File: config.mk
export PLATFORM = ihp-sg13g2
export DESIGN_NAME = xbar_pe_port
export DESIGN_NICKNAME = d
export VERILOG_FILES = /design/src/rtl/pkt_pkg.sv /design/src/rtl/xbar_pe_port_fifo.sv /design/src/rtl/xbar_pe_port.sv
export SDC_FILE = /design/constraint.sdc
export NUM_CORES = 1
export LEC_CHECK = 0
export BUFFER_PORTS_ARGS = -buffer_cell sg13g2_buf_4
export CAP_MARGIN = 20
export CELL_PAD_IN_SITES_DETAIL_PLACEMENT = 1
export CELL_PAD_IN_SITES_GLOBAL_PLACEMENT = 2
export CORE_ASPECT_RATIO = 1.4
export CORE_MARGIN = 20
export CORE_UTILIZATION = 42
export DETAILED_ROUTE_END_ITERATION = 7
export PLACE_DENSITY_LB_ADDON = 0.3
export RECOVER_POWER = 50
export SLEW_MARGIN = 40
export SYNTH_ARGS = -nofsm -noshare
export SYNTH_HDL_FRONTEND = slang
export SYNTH_SLANG_ARGS = --single-unit
File: constraint.sdc
create_clock -name clk -period 1.59 [get_ports clk]
set_clock_uncertainty 0.05 [all_clocks]
set_input_delay 0.318 -clock clk [delete_from_list [all_inputs] [get_ports clk]]
set_output_delay 0.318 -clock clk [all_outputs]
set_load 0.05 [all_outputs]
File: src/rtl/pkt_pkg.sv
// Shared packet format used by the PE, this port adapter and the crossbar.
// Layout MSB..LSB is {v, c, y, x, p}; the field macros expect D_W/X_W/Y_W/C_W in scope.
`ifndef PKT_PKG_SV
`define PKT_PKG_SV

`define Packet  logic [1+C_W+Y_W+X_W+D_W-1:0]
`define Payload logic [D_W-1:0]
`define PktP(pkt)  pkt[D_W-1:0]
`define PktX(pkt)  pkt[D_W +: X_W]
`define PktY(pkt)  pkt[D_W+X_W +: Y_W]
`define PktC(pkt)  pkt[D_W+X_W+Y_W +: C_W]
`define PktV(pkt)  pkt[D_W+X_W+Y_W+C_W]

package pkt_pkg;

    function automatic int pktWidth(input int dW, input int xW, input int yW, input int cW);
        return 1 + cW + yW + xW + dW;
    endfunction

endpackage

`endif

File: src/rtl/xbar_pe_port_fifo.sv
// Synchronous FIFO with occupancy counter; full is judged before a same-cycle pop,
// so a push into a full FIFO is refused even if the head leaves that cycle.
module sync_fifo #(
    parameter int W     = 8,
    parameter int DEPTH = 4
) (
    input  logic                     clk,
    input  logic                     rst,
    input  logic                     push,
    input  logic                     pop,
    input  logic [W-1:0]             din,
    output logic [W-1:0]             head,
    output logic                     full,
    output logic                     empty,
    output logic [$clog2(DEPTH):0]   count
);
    localparam int PTR_W = $clog2(DEPTH);
    localparam logic [PTR_W:0] FULL_CNT = (PTR_W+1)'(DEPTH);

    logic [W-1:0]     mem_q [DEPTH];
    logic [PTR_W-1:0] wrPtr_q, rdPtr_q;
    logic [PTR_W:0]   count_q;
    logic             doPush, doPop;

    assign full   = (count_q == FULL_CNT);
    assign empty  = (count_q == '0);
    assign count  = count_q;
    assign head   = mem_q[rdPtr_q];
    assign doPush = push && !full;
    assign doPop  = pop && !empty;

    always_ff @(posedge clk) begin
        if (!rst) begin
            wrPtr_q <= '0;
            rdPtr_q <= '0;
            count_q <= '0;
        end else begin
            if (doPush) wrPtr_q <= wrPtr_q + 1'b1;
            if (doPop)  rdPtr_q <= rdPtr_q + 1'b1;
            case ({doPush, doPop})
                2'b10:   count_q <= count_q + 1'b1;
                2'b01:   count_q <= count_q - 1'b1;
                default: count_q <= count_q;
            endcase
        end
    end

    // Storage needs no reset: the empty flag masks stale entries.
    always_ff @(posedge clk) begin
        if (doPush) mem_q[wrPtr_q] <= din;
    end

endmodule

File: src/rtl/xbar_pe_port.sv
// Network-side adapter for one PE: captures held packets with a one-cycle ack, queues them
// toward the crossbar, and filters/strips crossbar deliveries for this (X,Y,C) address.
module xbar_pe_port
    import pkt_pkg::*;
#(
    parameter int D_W   = 32,
    parameter int X_W   = 2,
    parameter int Y_W   = 2,
    parameter int C_W   = 2,
    parameter int DEPTH = 4,
    parameter int X     = 0,
    parameter int Y     = 0,
    parameter int C     = 0,
    localparam int PKT_W = pktWidth(D_W, X_W, Y_W, C_W)
) (
    input  logic             clk,
    input  logic             rst,
    input  logic [PKT_W-1:0] pe_packet,
    output logic             ack,
    output logic [PKT_W-1:0] xb_out_packet,
    output logic             xb_out_vld,
    input  logic             xb_out_rdy,
    input  logic             xb_in_vld,
    input  logic [PKT_W-1:0] xb_in_packet,
    output logic             pein_vld,
    output logic [D_W-1:0]   pein_payload,
    output logic [15:0]      misroute_cnt,
    output logic             fifo_full
);
    logic                   ack_q, ack_d;
    logic                   fifoPush, fifoPop, fifoEmpty;
    logic [PKT_W-1:0]       fifoHead;
    logic [$clog2(DEPTH):0] unusedCount;
    logic                   unusedInValid;

    logic                   peinVld_q, peinVld_d;
    `Payload                peinPayload_q, peinPayload_d;
    logic [15:0]            misrouteCnt_q, misrouteCnt_d;
    logic                   destHit;

    // The PE keeps driving the old packet during the ack cycle, so ack_q blocks a double capture.
    assign fifoPush = `PktV(pe_packet) && !fifo_full && !ack_q;
    assign ack_d    = fifoPush;
    assign fifoPop  = xb_out_vld && xb_out_rdy;

    sync_fifo #(
        .W     (PKT_W),
        .DEPTH (DEPTH)
    ) u_fifo (
        .clk   (clk),
        .rst   (rst),
        .push  (fifoPush),
        .pop   (fifoPop),
        .din   (pe_packet),
        .head  (fifoHead),
        .full  (fifo_full),
        .empty (fifoEmpty),
        .count (unusedCount)
    );

    assign xb_out_vld = !fifoEmpty;

    always_comb begin
        xb_out_packet = '0;
        if (!fifoEmpty) begin
            xb_out_packet = fifoHead;
            `PktV(xb_out_packet) = 1'b1;
        end
    end

    // Deliveries are qualified only by xb_in_vld; the packet's own valid bit is not consulted.
    assign unusedInValid = `PktV(xb_in_packet);
    assign destHit = (`PktX(xb_in_packet) == X_W'(X)) &&
                     (`PktY(xb_in_packet) == Y_W'(Y)) &&
                     (`PktC(xb_in_packet) == C_W'(C));

    always_comb begin
        peinVld_d     = 1'b0;
        peinPayload_d = peinPayload_q;
        misrouteCnt_d = misrouteCnt_q;
        if (xb_in_vld) begin
            if (destHit) begin
                peinVld_d     = 1'b1;
                peinPayload_d = `PktP(xb_in_packet);
            end else if (misrouteCnt_q != 16'hFFFF) begin
                misrouteCnt_d = misrouteCnt_q + 16'd1;
            end
        end
    end

    always_ff @(posedge clk) begin
        if (!rst) begin
            ack_q         <= 1'b0;
            peinVld_q     <= 1'b0;
            peinPayload_q <= '0;
            misrouteCnt_q <= '0;
        end else begin
            ack_q         <= ack_d;
            peinVld_q     <= peinVld_d;
            peinPayload_q <= peinPayload_d;
            misrouteCnt_q <= misrouteCnt_d;
        end
    end

    assign ack          = ack_q;
    assign pein_vld     = peinVld_q;
    assign pein_payload = peinPayload_q;
    assign misroute_cnt = misrouteCnt_q;

endmodule

File: ihp-sg13g2_excerpts/config.mk
# Excerpt of ihp-sg13g2/config.mk
# The design's config.mk overrides what is set with ?=.
export DONT_USE_CELLS += \
sg13g2_lgcp_1 \
sg13g2_sighold \
sg13g2_slgcp_1 \
sg13g2_dfrbp_2
export IO_PLACER_V ?= Metal2
export IO_PLACER_H ?= Metal3
export MIN_ROUTING_LAYER    ?= Metal2
export MAX_ROUTING_LAYER    ?= Metal5
File: ihp-sg13g2_excerpts/tech.lef
# Excerpt of ihp-sg13g2/lef/sg13g2_tech.lef
LAYER Metal2
  TYPE ROUTING ;
  DIRECTION VERTICAL ;
  PITCH 0.48 ;
  WIDTH 0.20 ;
END Metal2
LAYER Metal3
  TYPE ROUTING ;
  DIRECTION HORIZONTAL ;
  PITCH 0.42 ;
  WIDTH 0.20 ;
END Metal3
LAYER Metal4
  TYPE ROUTING ;
  DIRECTION VERTICAL ;
  PITCH 0.48 ;
  WIDTH 0.20 ;
END Metal4
LAYER Metal5
  TYPE ROUTING ;
  DIRECTION HORIZONTAL ;
  PITCH 0.42 ;
  WIDTH 0.20 ;
END Metal5
# Excerpt of ihp-sg13g2/lef/sg13g2_stdcell.lef
SITE CoreSite
  CLASS CORE ;
  SIZE 0.48 BY 3.78 ;
END CoreSite
File: ihp-sg13g2_excerpts/setRC.tcl
# Excerpt of ihp-sg13g2/setRC.tcl
# kohm/um and pF/um, for estimates until the routed wires are extracted.
set_layer_rc -layer Metal2 -resistance 2.53519E-03 -capacitance 1.69121E-04
set_layer_rc -layer Metal3 -resistance 1.54329E-03 -capacitance 1.82832E-04
set_layer_rc -layer Metal4 -resistance 6.31424E-04 -capacitance 1.66454E-04
set_layer_rc -layer Metal5 -resistance 6.84051E-04 -capacitance 8.57431E-05
set_wire_rc -signal -resistance 2.07259E-03 -capacitance 1.73072E-04
set_wire_rc -clock -resistance 2.48603E-03 -capacitance 1.44812E-04
File: ihp-sg13g2_excerpts/cells.lib
/* Excerpt of the cell library that the flow read, with its values unchanged. Cells: for some kinds
   of gate, the type with the most instances after synthesis of the first run. Some cells of the
   worst setup path after synthesis of the first run are included. Some of that path's arcs have
   their delay table, with only the index points near the path's slews and loads. Where several
   tables fit an arc's edges, the slowest sets its delay; tables that set no delay on this path are
   left out. Everything else is left out. */
/* ihp-sg13g2/lib/sg13g2_stdcell_typ_1p20V_25C.lib */
library (sg13g2_stdcell_typ_1p20V_25C) {
  delay_model : table_lookup;
  capacitive_load_unit (1,pf);
  leakage_power_unit : "1pW";
  time_unit : "1ns";
  voltage_unit : "1V";
  input_threshold_pct_fall : 50;
  input_threshold_pct_rise : 50;
  nom_temperature : 25;
  nom_voltage : 1.2;
  output_threshold_pct_fall : 50;
  output_threshold_pct_rise : 50;
  slew_lower_threshold_pct_fall : 20;
  slew_lower_threshold_pct_rise : 20;
  slew_upper_threshold_pct_fall : 80;
  slew_upper_threshold_pct_rise : 80;
  operating_conditions (sg13g2_stdcell_typ_1p20V_25C) {
    process : 1;
    temperature : 25;
    voltage : 1.2;
  }
  lu_table_template (TIMING_DELAY_7x7ds1) {
    variable_1 : input_net_transition;
    variable_2 : total_output_net_capacitance;
  }
  cell (sg13g2_and2_1) {
    area : 9.072;
    cell_leakage_power : 137.61;
    pin (X) {
      direction : "output";
      function : "(A*B)";
      timing () {
        related_pin : "B";
        timing_sense : positive_unate;
        timing_type : combinational;
        cell_fall (TIMING_DELAY_7x7ds1) {
          index_1 ("0.0186, 0.0966");
          index_2 ("0.039, 0.0648, 0.108");
          values ( \
            "0.153018, 0.210706, 0.306659", \
            "0.190214, 0.247848, 0.344" \
          );
        }
      }
    }
    pin (A) {
      direction : "input";
      capacitance : 0.00254256;
    }
    pin (B) {
      direction : "input";
      capacitance : 0.00253612;
    }
  }
  cell (sg13g2_buf_1) {
    area : 7.2576;
    cell_leakage_power : 110.317;
    pin (X) {
      direction : "output";
      function : "A";
    }
    pin (A) {
      direction : "input";
      capacitance : 0.00226339;
    }
  }
  cell (sg13g2_buf_4) {
    area : 14.5152;
    pin (X) {
      direction : "output";
      function : "A";
      timing () {
        related_pin : "A";
        timing_sense : positive_unate;
        timing_type : combinational;
        cell_rise (TIMING_DELAY_7x7ds1) {
          index_1 ("0.0186, 0.0966");
          index_2 ("0.001, 0.0936, 0.156");
          values ( \
            "0.0708627, 0.146472, 0.190494", \
            "0.112562, 0.189354, 0.233147" \
          );
        }
      }
    }
    pin (A) {
      direction : "input";
      capacitance : 0.00370215;
    }
  }
  cell (sg13g2_dfrbpq_1) {
    area : 48.9888;
    cell_leakage_power : 510.516;
    pin (Q) {
      direction : "output";
      function : "IQ";
      timing () {
        related_pin : "CLK";
        timing_sense : non_unate;
        timing_type : rising_edge;
        cell_rise (TIMING_DELAY_7x7ds1) {
          index_1 ("0.0186, 0.0966, 0.174");
          index_2 ("0.001, 0.0234, 0.039");
          values ( \
            "0.156312, 0.221556, 0.264872", \
            "0.193883, 0.259702, 0.303134", \
            "0.219552, 0.28525, 0.328671" \
          );
        }
      }
    }
    pin (CLK) {
      direction : "input";
      capacitance : 0.00276968;
    }
    pin (D) {
      direction : "input";
      capacitance : 0.00141962;
    }
    pin (RESET_B) {
      direction : "input";
      capacitance : 0.00508666;
    }
    ff (IQ,IQN) {
      clear : "RESET_B'";
      clocked_on : "CLK";
      next_state : "D";
    }
  }
  cell (sg13g2_mux2_1) {
    area : 18.144;
    cell_leakage_power : 246.339;
    pin (X) {
      direction : "output";
      function : "(!S*A0)+(S*A1)";
    }
    pin (A0) {
      direction : "input";
      capacitance : 0.00278055;
    }
    pin (A1) {
      direction : "input";
      capacitance : 0.00288461;
    }
    pin (S) {
      direction : "input";
      capacitance : 0.00505031;
    }
  }
  cell (sg13g2_mux4_1) {
    area : 38.1024;
    pin (X) {
      direction : "output";
      function : "(A0*(!S0*!S1))+(A1*(S0*!S1))+(A2*(!S0*S1))+(A3*(S0*S1))";
      timing () {
        related_pin : "S0";
        timing_sense : negative_unate;
        timing_type : combinational;
        when : "(A2 * !A3 * S1)";
        cell_fall (TIMING_DELAY_7x7ds1) {
          index_1 ("0.174, 0.3294");
          index_2 ("0.001, 0.0234");
          values ( \
            "0.259685, 0.3404", \
            "0.296848, 0.377372" \
          );
        }
      }
    }
    pin (A0) {
      direction : "input";
      capacitance : 0.0027824;
    }
    pin (A1) {
      direction : "input";
      capacitance : 0.00275974;
    }
    pin (A2) {
      direction : "input";
      capacitance : 0.00278105;
    }
    pin (A3) {
      direction : "input";
      capacitance : 0.00284281;
    }
    pin (S0) {
      direction : "input";
      capacitance : 0.00824878;
    }
    pin (S1) {
      direction : "input";
      capacitance : 0.00501805;
    }
  }
  cell (sg13g2_nor2_1) {
    area : 7.2576;
    cell_leakage_power : 82.9235;
    pin (Y) {
      direction : "output";
      function : "!(A+B)";
    }
    pin (A) {
      direction : "input";
      capacitance : 0.00304068;
    }
    pin (B) {
      direction : "input";
      capacitance : 0.00291906;
    }
  }
}
Word level (Yosys, flattened, before mapping):

Memory sizes are Yosys's and may differ from the RTL's. A register that Yosys moved wholly into a read port is not among the register bits.
Cells that the tools add are included.
W data, S select, Z words.

* reductions and logical operators: 18
* divide/modulo/power cells: 0
* multiply operators: 0
* shift operators: 0
* equal/unequal tests: 4
* bitwise logic cells: 1
* multiplexer cells: 7
* order comparisons: 0
* $add $sub $neg: 5

Operator list (count)
* $mux W39: 1
* $add A16 B1 Y16 const B: 1
* $ne A16 B16 Y1 const B: 1
* $logic_and A1 B1 Y1: 7
* $logic_not A2 Y1: 3
* $pmux W3 S2: 1
* $add A2 B1 Y2 const B: 2
* $mux W2: 2
* $reduce_and A2 Y1: 2
* $add A3 B1 Y3 const B: 1
* $eq A3 B3 Y1 const B: 1
* $logic_not A1 Y1: 3
* $logic_not A3 Y1: 1
* $mux W1: 3
* $reduce_and A3 Y1: 1
* $sub A3 B1 Y3 const B: 1
* $eq A2 B1 Y1 const B: 1
* $eq A2 B2 Y1 const B: 1
* $reduce_bool A2 Y1: 1
* $not A1 Y1: 1

* bits in writable memories: 156
* output and inout port bits: 91
* input port bits: 82
* logic and storage cells: 43
* memories kept: 1
* register bits after elaboration: 57
* bits in latches: 0
* memory bits (read-only): 0

Memories
* u_fifo.mem_q: depth 4, bits a word 39, rd ports 1, clocked after Yosys merged registers in 1, write ports 1, line xbar_pe_port_fifo.sv:20 `logic [W-1:0] mem_q [DEPTH];`

Longest topological paths before layout:

Gate-level depths: netlist of the first run.

* depth after elaboration: 7
* depth in mapped cells: 8
* mapped depth without buffers: 5

By module:

A second synthesis of the first run with hierarchy kept.

* cells, all modules: 706
* area total of the unflattened synthesis: 18334.5 um2

Modules (own cells, without submodules)
* sync_fifo: seq. area each 8083.2 um2, area an instance 13546.3 um2, cells an instance 440, instances 1
* xbar_pe_port: seq. area each 2449.4 um2, area an instance 4788.2 um2, cells an instance 266, instances 1

Worst setup path before layout of the first run:

Ideal clock, no wire load.

* kind: register to output
* start point: register (tool-made name)
* end point: output port xb_out_packet[18]
* data required time: 1222 ps
* cell stages (with the launch flop): 6
* slack: 157 ps
* buffers on the path: 3
* arrival: 1065 ps
* path through: dfrbpq_1 buf_1 buf_4 buf_2 mux4_1 and2_1

RTL lines
* to (decl): line xbar_pe_port.sv:20 `output logic [PKT_W-1:0] xb_out_packet,`

Use of the excerpt's cells after synthesis of the first run:

Instances and area
* dfrbpq_1: count 211, area 10336.6 um2
* mux2_1: count 184, area 3338.5 um2
* and2_1: count 70, area 635.0 um2
* mux4_1: count 38, area 1447.9 um2
* nor2_1: count 27, area 196.0 um2
* buf_1: count 20, area 145.2 um2
* buf_4: count 8, area 116.1 um2
* types not in the excerpt (25): count 116, area 1315.4 um2
* total: count 674, area 17530.7 um2

Cell delays on the worst setup path before layout of the first run:

Ideal clock, no wire load.

* kind: register to output
* clock arrival at the launching flip-flop: 0.0000 ns

Arcs
* dfrbpq_1: timing arc CLK to Q, edges rise to rise, input transition 0.0000 ns, fanout 1, load capacitance 0.0023 pF, cell delay 0.1511 ns, output arrival 0.1511 ns
* buf_1: timing arc A to X, edges rise to rise, input transition 0.0221 ns, fanout 2, load capacitance 0.0065 pF, cell delay 0.0674 ns, output arrival 0.2185 ns
* buf_4: timing arc A to X, edges rise to rise, input transition 0.0368 ns, fanout 10, load capacitance 0.0840 pF, cell delay 0.1486 ns, output arrival 0.3671 ns
* buf_2: timing arc A to X, edges rise to rise, input transition 0.0980 ns, fanout 10, load capacitance 0.0983 pF, cell delay 0.2372 ns, output arrival 0.6043 ns
* mux4_1: timing arc S0 to X, edges rise to fall, input transition 0.2082 ns, fanout 1, load capacitance 0.0025 pF, cell delay 0.2732 ns, output arrival 0.8775 ns
* and2_1: timing arc B to X, edges fall to fall, input transition 0.0397 ns, fanout 1, load capacitance 0.0500 pF, cell delay 0.1876 ns, output arrival 1.0652 ns

* arrival: 1.0652 ns
* data required time: 1.2220 ns
* slack: 0.1568 ns

==> impl_results.md, run 1 <==
- Category of the most critical setup path: reg -> out
- Routed WL per cell: roughly 29 µm
- # diodes: 0
- Core area: between 40000 and 50000 µm²
- # hold bufs at CTS: 0
- Cell Rows: 63
- Tapcell Cnt: 0
- Crit Path Max Fanout: 6
- Starting Density: 0.4272
- TNS Setup: 0 ns
- Clock root cell: buf_8
- Vias per cell: 5.276
- Metal3 Wirelength: between 10000 and 15000 µm
- Buffers from clock root to sink, at most: 3
- Worst setup SP type: flip-flop
- # setup viols final: 0
- Metal4 routed WL: ~130 µm
- Slew Limit Fails: 0
- Fin crit share: 0.9862
- DP HPWL: between 20000 and 25000 µm
- Iteration-0 DRC count of the detailed router: ~170
- Slowest stage delay, CP: roughly 0.27 ns
- CTS tree: built
- Critical path arrival: around 1.2 ns
- DP Area: between 20000 and 25000 µm²
- NumNets Final: 1196
- YS warnings: 1
- Pwr Density: approximately 720 nW/µm²
- Hold/Removal Path Class: in -> reg
- Lkg Pwr: about 1200 nW
- Overall global routing resource usage: 0.07266
- Final Util: 0.5617
- Final Routed Wirelength: about 33000 µm
- Unrepaired setup endpoints after global routing: yes
- Register area share after synthesis: 0.5896
- Post-synth top area cell: dfrbpq_1
- Final instance area: approximately 23000 µm²
- Number of distinct library cells after synthesis: 32
- Mapped cell area: about 18000 µm²
- Global-route wire length before repair: 50110 µm
- Commonest cells in the netlist: dfrbpq_1, mux2_1, and2_1, mux4_1, nor2_1
- Initial antenna violation count: 0
- Placed Cells: 1076
- Final hold violation count: 0
- Mean Syn Cell Area: ~26 µm²
- Largest net degree at the start of global routing: 9
- Final std cells w/o fill: 1114
- Slew Limit Headroom: 0.8999
- Skew-Pair Late Insertion Delay: around 0.3 ns
- Ratio of cells with drive above 1 in the final layout: 0.1867
- Top-area cell type share of the netlist area: 0.5896
- Worst-Margin Slew: approximately 0.25 ns
- Status: finished, final reports clean
- I/O Pins: approximately 170
- Wl on Metal2: 18290 µm
- Area delta synth->final: 31.47%
- Count of input and output buffers: roughly 170
- Residual DRC: 0
- CP max-delay cell: mux4_1
- Die Ht: between 200 and 300 µm
- Clock transition at path regs: about 0.03 ns
- Post-route ant nets: 0
- RePlAce Congestion: roughly 0.56
- CTS Sinks: 211
- DIE AREA: 59920 µm²
- Min Tclk post-route: roughly 1.6 ns
- Fill count: 2434
- Worst reg2reg path depth: 7
- Vias in the first global route: about 6900
- CP most frequent cell: buf_4
- Post-Syn Instances: slightly below 700
- Worst setup EP type: output port
- CP cell instances: buf_4 > mux4_1 > and2_1 > buf_4
- Multi-input gate area: 6503 µm²
- Top FF cell, synth: dfrbpq_1
- Count leader, synth: dfrbpq_1
- Drt first pass iters: 5
- # Max-Cap Violations: 0
- Synth top area cells: dfrbpq_1, mux2_1, mux4_1, and2_1, xnor2_1
- H-tree Lvls: 2
- Fmax: 0.6377 GHz
- DR vias: a little under 6000
- WP data required: approximately 1.2 ns
- Register area: 10350 µm²
- Hold Path Depth: 2
- Peak VDD IR: approximately 0.0046 V
- #FFs+latches synth: around 210
- Remaining global-route overflow: 0
- Horiz. Die Dim: roughly 210 µm
- Max-fanout violation count: 0
- Total CTS buffers: 32
## power by group
part           total (W)  switching, W  internal, W
Combinational    0.00292       0.00120      0.00172
Sequential       0.00939      0.000456      0.00893
Clock            0.00438       0.00151      0.00286
Total             0.0167       0.00317       0.0135
## worst paths after layout
check | startpoint | end | slack [ns]
worst max-delay path | flip-flop | xb_out_packet[15] | 0.02
worst max register to register | ack$_SDFF_PN0_ | u_fifo.mem_q[1][16]$_DFFE_PP_ | 0.09
worst min-delay path | rst | pein_payload[27]$_SDFFE_PN0P_ | 0.15
worst min register to register | u_fifo.mem_q[1][34]$_DFFE_PP_ | u_fifo.mem_q[1][34]$_DFFE_PP_ | 0.26
## worst max-delay path, delay by kind of cell, from the launching register on
kind                   cells  cell delay, ns
buffers and inverters      2            0.29
multiplexers               1            0.27
flip-flops                 1            0.25
AND/OR/NAND/NOR            1            0.09
## area by class of cell
cell class	instances	share of cell area
multi-input combinational	399	0.2821
sequential	211	0.4489
tie	211	0.06644
inverter	11	0.002598
clock buffer	34	0.06219
timing repair buffer	248	0.1378
## cell usage in the layout, fill, tap and decap left out, drive strengths merged
master	count
and3	1
and4	1
or3	1
nor4	11
and2	70
xor2	2
nor2	28
a21oi	4
buf	281
nand2b	3
a221oi	1
a21o	1
tiehi	211
o21ai	4
nand3b	1
nor3	10
nor2b	2
inv	11
dlygate4sd2	1
xnor2	17
nand4	5
nand2	9
mux4	38
nand3	6
mux2	184
dfrbpq	211
## repair_timing
action                                  4_1_cts  5_1_grt
pin swaps                                     1        1
setup buffers                                 4        0
endpoints found under the setup margin       35       37
resized for setup                            19       19
endpoints found under the hold margin         0        0
## metal layers
layer | track usage | vias up | share of wire
Metal5 | 0 | - | 0
Metal2 | 0.1824 | 2589 | 0.56
Metal1 | - | 3270 | -
Metal4 | 0 | 0 | 0.0041
Metal3 | 0.1151 | 18 | 0.44
## stage by stage
| step | worst slack [ns] | power (W) | hold slack, ns |
|---|---|---|---|
| after global placement | 0.09989 | 0.01217 | 0.2582 |
| after detailed placement | 0.08279 | 0.01224 | 0.2595 |
| after CTS | -0.02222 | 0.01675 | 0.1367 |
| final | 0.02191 | 0.01669 | 0.1537 |
| after global routing | -0.06924 | 0.01725 | 0.1290 |
| after floorplan | 0.1568 | 0.01128 | 0.2485 |
## flip-flops by register name (all words and copies together), names as in the netlist, named ones only
register and count:
ack 1, misroute_cnt 16, pein_payload 32, pein_vld 1, u_fifo.count 3, u_fifo.mem_q 152
u_fifo.rdPtr_q 2, u_fifo.wrPtr_q 2
## kinds of logic after synthesis
kind of cell / synth area share
AND/OR/NAND/NOR: 0.07700
AO/OA/AOI/OAI: 0.006003
XOR/XNOR: 0.01573
flip-flops: 0.5896
buffers and inverters: 0.03819
other: 0.0004140
multiplexers: 0.2730
No activity file was read; power rests on OpenSTA's default activity.
==> run 2, diff against run 1 <==
--- a/config.mk
+++ b/config.mk
@@ -18,4 +18,5 @@
 export SLEW_MARGIN = 40
 export SYNTH_ARGS = -nofsm -noshare
 export SYNTH_HDL_FRONTEND = slang
+export SYNTH_HIERARCHICAL = 1
 export SYNTH_SLANG_ARGS = --single-unit
==> run 2 against run 1 <==
Effect of this change: sequential share of layout area decreased by 0.99 points; power shrank 7.2%; critical path depth rose by 1; worst setup slack gained 0.036 ns.
==> impl_results.md, run 2 <==
- Internal cell power: 0.01289 W (-4.6%)
- Remaining global-route overflow: 0 (unchanged)
- # Max-Cap Violations: 0 (unchanged)
- H-tree Lvls: 2 (unchanged)
- Global-route wire length before repair: 50750 µm (+1.3%)
- Clock transition at path regs: 0.03 ns (about the same)
- Fill count: 2498 (+2.6%)
- YS warnings: 4 (+3)
- Vias in the first global route: 7006 (+2.2%)
- Total power: 0.01548 W (-7.2%)
- Flop pwr share: 0.594 (+0.031)
- Lkg Pwr: 1260 nW (+3.9%)
- Status: finished, final reports clean
- Total CTS buffers: 32 (unchanged)
- Ratio of cells with drive above 1 in the final layout: 0.2079 (+0.02115)
- Hold/Removal Path Class: in -> reg
- Buffers from clock root to sink, at most: 3 (unchanged)
- Register area: 10340 µm² (about the same)
- Residual DRC: 0 (unchanged)
- Iteration-0 DRC count of the detailed router: 190 (+13%)
- Slew Limit Headroom: 0.8571 (-0.04282)
- # diodes: 0 (unchanged)
- DIE AREA: 61330 µm² (+2.4%)
- I/O Pins: 173 (unchanged)
- Vias per cell: 5.272 (about the same)
- Max-fanout violation count: 0 (unchanged)
- Final hold violation count: 0 (unchanged)
- Tapcell Cnt: 0 (unchanged)
- Final Routed Wirelength: 33340 µm (+2.1%)
- Final std cells w/o fill: 1145 (+2.8%)
- Post-route ant nets: 0 (unchanged)
- TNS Setup: 0 ns (unchanged)
- DP HPWL: 26290 µm (+5.2%)
- Peak VDD IR: 0.005310 V (+15%)
- Die Ht: 285.1 µm (+1.2%)
- Worst setup EP type: output port
- Commonest non-fill, non-tap cell in the layout: tiehi
- Net Sw Power: 0.002583 W (-18%)
- Horiz. Die Dim: 215.1 µm (+1.1%)
- Most frequent cells in the layout: tiehi, dfrbpq_1, mux2_1
- Fin crit share: 0.9633 (-0.02295)
- Slew Limit Fails: 0 (unchanged)
- WP data required: 1.22 ns (about the same)
- Core area: 42270 µm² (+3.0%)
- Post-Syn Instances: 697 (+3.4%)
- Clock power frac: 0.283 (+0.021)
- Skew-Pair Late Insertion Delay: 0.30 ns (about the same)
- Crit Path Max Fanout: 8 (+2)
- Mean Syn Cell Area: 25.86 µm² (-0.57%)
- Worst-Margin Slew: 0.3584 ns (+0.1074 ns)
- Placed Cells: 1107 (+2.9%)
- # setup viols final: 0 (unchanged)
- Top reg by flops: u_fifo/mem_q
- RePlAce Congestion: 0.5434 (-3.1%)
- CTS tree: built
- Initial antenna violation count: 0 (unchanged)
- Min Tclk post-route: 1.532 ns (-0.03650 ns)
- Fmax: 0.6529 GHz (+2.4%)
- Drt first pass iters: 4 (-1)
- Critical path arrival: 1.16 ns (-0.04 ns)
- Mapped cell area: 18030 µm² (+2.8%)
- Category of the most critical setup path: reg -> out
- Largest register FFs: 152 (unchanged)
- Switching Fraction: 0.1669 (-0.02299)
- Combinational share of power: 0.123 (-0.052)
- Flop-to-flop setup slack: 0.10 ns (about the same)
- Final Util: 0.5574 (-0.004222)
- Multi-input gate area: 6828 µm² (+5.0%)
- DR vias: 6037 (+2.7%)
- NumNets Final: 1227 (+2.6%)
- Overall global routing resource usage: 0.07211 (-0.0005591)
- Unrepaired setup endpoints after global routing: yes
- CTS Sinks: 211 (unchanged)
- Worst setup SP type: flip-flop
- Pwr Density: 656.9 nW/µm² (-9.3%)
- Cell Rows: 64 (+1.6%)
- Largest net degree at the start of global routing: 9 (unchanged)
- Clock root cell: buf_8
- Starting Density: 0.4265 (-0.0007327)
- Area delta synth->final: 30.71%
- Routed WL per cell: 29.11 µm (-0.63%)
- Count of input and output buffers: 171 (unchanged)
-- run 2: area by class of cell --
| class | instances | share of cell area |
|---|---|---|
| clock buffers | 34 | 0.06083 |
| repair buffers | 256 | 0.1415 |
| tie cells | 211 | 0.06499 |
| flip-flops and latches | 211 | 0.4389 |
| multi-input cells | 416 | 0.2898 |
| inverters | 17 | 0.003927 |
-- run 2: per-layer routing --
metal	track usage	wire [µm]	vias up
Metal5	0	0	-
Metal4	0	116	0
Metal3	0.1095	14130	25
Metal2	0.1865	19090	2642
Metal1	-	-	3370
-- run 2: path summary, 6_finish.rpt --
check	startpoint	endpoint	depth (start not counted)
setup / recovery	flip-flop	xb_out_packet[25]	5
hold / removal	pe_packet[14]	u_fifo/mem_q[1][14]$_DFFE_PP_	2
setup reg to reg	u_fifo/count[2]$_SDFFE_PN0P_	u_fifo/mem_q[3][36]$_DFFE_PP_	9
hold reg to reg	u_fifo/mem_q[2][25]$_DFFE_PP_	u_fifo/mem_q[2][25]$_DFFE_PP_	1
-- run 2: power groups by stage --
stage | clock [W] | combinational (W) | sequential, W
finish | 0.00438 | 0.00190 | 0.00920
global route | 0.00463 | 0.00205 | 0.00930
CTS | 0.00446 | 0.00184 | 0.00922
detailed placement | 0 | 0.00180 | 0.00927
global placement | 0 | 0.00177 | 0.00923
floorplan | 0 | 0.00137 | 0.00911
-- run 2: repair_timing --
action	CTS	global route
pin swaps	1	1
setup buffers	2	2
resized for setup	25	46
setup endpoints to repair	40	39
hold buffers	0	0
-- run 2: critical path, cell delays in order, from the launching register on --
cell and delay [ns]:
dfrbpq_2 0.21, buf_8 0.12, buf_16 0.10, mux4_1 0.24, nor2b_2 0.10, buf_8 0.09
-- run 2: metrics by stage --
| stage | cell area [µm²] | hold slack (ns) | worst slack (ns) |
|---|---|---|---|
| finish | 23560 | 0.1699 | 0.05840 |
| global route | 23560 | 0.1248 | -0.03783 |
| CTS | 23680 | 0.1363 | 0.0002421 |
| detailed placement | 22110 | 0.2592 | 0.03851 |
| global placement | 22110 | 0.2576 | 0.03831 |
| floorplan | 19550 | 0.2485 | 0.005870 |
==> run 3, diff against run 2 <==
--- a/config.mk
+++ b/config.mk
@@ -14,7 +14,6 @@
 export CORE_UTILIZATION = 42
 export DETAILED_ROUTE_END_ITERATION = 7
 export PLACE_DENSITY_LB_ADDON = 0.3
-export RECOVER_POWER = 50
 export SLEW_MARGIN = 40
 export SYNTH_ARGS = -nofsm -noshare
 export SYNTH_HDL_FRONTEND = slang
==> run 3 against run 2 <==
Effect of this change: fmax is essentially flat; worst setup slack gained 0.00069 ns; combinational power is essentially flat; worst hold slack lost 0.0028 ns; die area is the same; sequential power is essentially flat; clock-buffer cell count is the same; sequential share of layout area shrank 0.83 points; flip-flop and latch count is the same; final area grew 1.9%; wire length shrank 0.30%; power grew 0.12%; largest cell class unchanged.
==> impl_results.md, run 3 (synthesis results as in run 2) <==
- Status: finished, final reports clean
- # Max-Cap Violations: 0 (unchanged)
- Unrepaired setup endpoints after global routing: yes
- Lkg Pwr: 1251 nW (-0.75%)
- Peak VDD IR: 0.005311 V (about the same)
- Final hold violation count: 0 (unchanged)
- Remaining global-route overflow: 0 (unchanged)
- Initial antenna violation count: 0 (unchanged)
- Worst Hold End: u_fifo/mem_q[1][14]$_DFFE_PP_
- CP delay by family, top: buffers and inverters
- CP most frequent cell: buf_8
- RePlAce Congestion: 0.5434 (unchanged)
- WP data required: 1.22 ns (about the same)
- Horiz. Die Dim: 215.1 µm (unchanged)
- Final Util: 0.5682 (+0.01077)
- I/O Pins: 173 (unchanged)
- Global-route wire length before repair: 50750 µm (unchanged)
- Total CTS buffers: 32 (unchanged)
- Fmax: 0.6532 GHz (about the same)
- Category of the most critical setup path: reg -> out
- Drt first pass iters: 4 (unchanged)
- Max-fanout violation count: 0 (unchanged)
- Total power: 0.01550 W (+0.12%)
- Internal cell power: 0.01291 W (about the same)
- Critical path arrival: 1.16 ns (about the same)
- R2r endpoint: misroute_cnt[8]$_SDFFE_PN0P_
- Worst-Margin Slew: 0.3584 ns (-0.00001693 ns)
- # hold bufs at CTS: 0 (unchanged)
- Multi-input gate area: 6838 µm² (+0.16%)
- Flop-to-flop setup slack: 0.19 ns (+0.09 ns)
- Hold Crit Start: pe_packet[14]
- Post-route ant nets: 0 (unchanged)
- Residual DRC: 0 (unchanged)
- Final instance area: 24020 µm² (+1.9%)
- # setup viols final: 0 (unchanged)
- CP max-delay cell: mux4_1
- Combinational share of power: 0.123 (about the same)
- Worst reg2reg path depth: 5 (-4)
- Flop pwr share: 0.594 (about the same)
- DP HPWL: 26290 µm (unchanged)
- Final Routed Wirelength: 33240 µm (-0.30%)
- Clock transition at path regs: 0.03 ns (about the same)
- Commonest non-fill, non-tap cell in the layout: tiehi
- Skew-Pair Late Insertion Delay: 0.30 ns (about the same)
- Crit Path Max Fanout: 8 (unchanged)
- Clock power frac: 0.283 (about the same)
- Switching Fraction: 0.1671 (+0.0002297)
- Critical R2R Launch: misroute_cnt[1]$_SDFFE_PN0P_
- Top reg by flops: u_fifo/mem_q
- Worst Path Buf+Inv: 3 (unchanged)
- Fin crit share: 0.9628 (about the same)
- Iteration-0 DRC count of the detailed router: 195 (+2.6%)
- Most frequent cells in the layout: tiehi, dfrbpq_1, mux2_1
- Ratio of cells with drive above 1 in the final layout: 0.2646 (+0.05677)
- Slew Limit Fails: 0 (unchanged)
- Routed WL per cell: 29.03 µm (-0.30%)
- Die Ht: 285.1 µm (unchanged)
- # diodes: 0 (unchanged)
- Buffers from clock root to sink, at most: 3 (unchanged)
- Clock root cell: buf_8
- Worst setup EP type: output port
- Worst setup SP type: flip-flop
- CTS tree: built
- Slew Limit Headroom: 0.8571 (about the same)
- CP cell instances: buf_8 > buf_16 > mux4_1 > nor2b_2 > buf_8
- DIE AREA: 61330 µm² (unchanged)
- Fill count: 2447 (-2.0%)
- Min Tclk post-route: 1.531 ns (-0.0006863 ns)
- NumNets Final: 1227 (unchanged)
- Hold Path Depth: 2 (unchanged)
- Count of input and output buffers: 171 (unchanged)
- Largest register FFs: 152 (unchanged)
- Largest net degree at the start of global routing: 9 (unchanged)
- Net Sw Power: 0.002589 W (+0.26%)
- Pwr Density: 645.2 nW/µm² (-1.8%)
- Area delta synth->final: 33.24%
- Tapcell Cnt: 0 (unchanged)
- Overall global routing resource usage: 0.07211 (unchanged)
- Vias in the first global route: 7006 (unchanged)
- Register area: 10340 µm² (unchanged)
- H-tree Lvls: 2 (unchanged)
- DP Area: 22110 µm² (unchanged)
- Cell Rows: 64 (unchanged)
- Core area: 42270 µm² (unchanged)
- Starting Density: 0.4265 (unchanged)
- DR vias: 6021 (-0.27%)
- Hold/Removal Path Class: in -> reg
- Vias per cell: 5.259 (-0.27%)
- TNS Setup: 0 ns (unchanged)
- CTS Sinks: 211 (unchanged)
- Slowest stage delay, CP: 0.24 ns (about the same)
-- run 3: cell count changes in the layout (fill, tap and decap cells not counted) --
cell,delta
nor2_1,-1
nor2_2,+1
buf_8,+3
buf_2,+6
buf_1,-62
dlygate4sd2_1,-1
nor3_2,+1
buf_4,+54
nor3_1,-1
-- run 3: how the worst max path moves through the flow --
stage | to | slack [ns] | cells past startpoint
floorplan | u_fifo/mem_q[0][10]$_DFFE_PP_ | 0.006 | 11
global placement | u_fifo/mem_q[1][11]$_DFFE_PP_ | 0.04 | 8
detailed placement | u_fifo/mem_q[1][12]$_DFFE_PP_ | 0.04 | 8
CTS | xb_out_packet[26] | 0.0002 | 6
global route | xb_out_packet[9] | -0.04 | 5
finish | xb_out_packet[25] | 0.06 | 5
-- run 3: cell type report --
| class | instances | share of cell area |
|---|---|---|
| tie cells | 211 | 0.06376 |
| flip-flops and latches | 211 | 0.4306 |
| clock buffers | 34 | 0.05968 |
| inverters | 17 | 0.003853 |
| multi-input cells | 416 | 0.2847 |
| repair buffers | 256 | 0.1574 |
-- run 3: per-stage QoR --
stage          setup WS (ns)  std cells  hold WS [ns]
5_1_grt             -0.03783       1145        0.1248
2_1_floorplan       0.005870        906        0.2485
6_report             0.05909       1145        0.1671
4_1_cts            0.0002421       1143        0.1363
3_5_place_dp         0.03851       1107        0.2592
3_3_place_gp         0.03831       1107        0.2576
-- run 3: repair_timing --
action / in CTS / in global routing
gates cloned: 0 / 0
setup buffers: 2 / 2
pin swaps: 1 / 1
gates resized for setup: 25 / 46
setup endpoints to repair: 40 / 39
-- run 3: worst register-to-register path, delay by kind of cell (launching register included) --
family	cells	stage delay, ns
DFF	1	0.23
buffers and inverters	1	0.16
and+or+nand+nor	3	0.65
muxes	1	0.20
-- run 3: power groups by stage --
stage          sequential (W)  clock [W]  combinational, W
3_5_place_dp          0.00927          0           0.00180
6_report              0.00920    0.00438           0.00191
2_1_floorplan         0.00911          0           0.00137
4_1_cts               0.00922    0.00446           0.00184
5_1_grt               0.00930    0.00463           0.00206
3_3_place_gp          0.00923          0           0.00177
-- run 3: routing by layer --
metal / wire (µm) / global-route usage / up-vias
Metal5: 0 / 0 / -
Metal4: 118 / 0 / 0
Metal3: 14060 / 0.1095 / 20
Metal2: 19050 / 0.1865 / 2632
Metal1: - / - / 3369
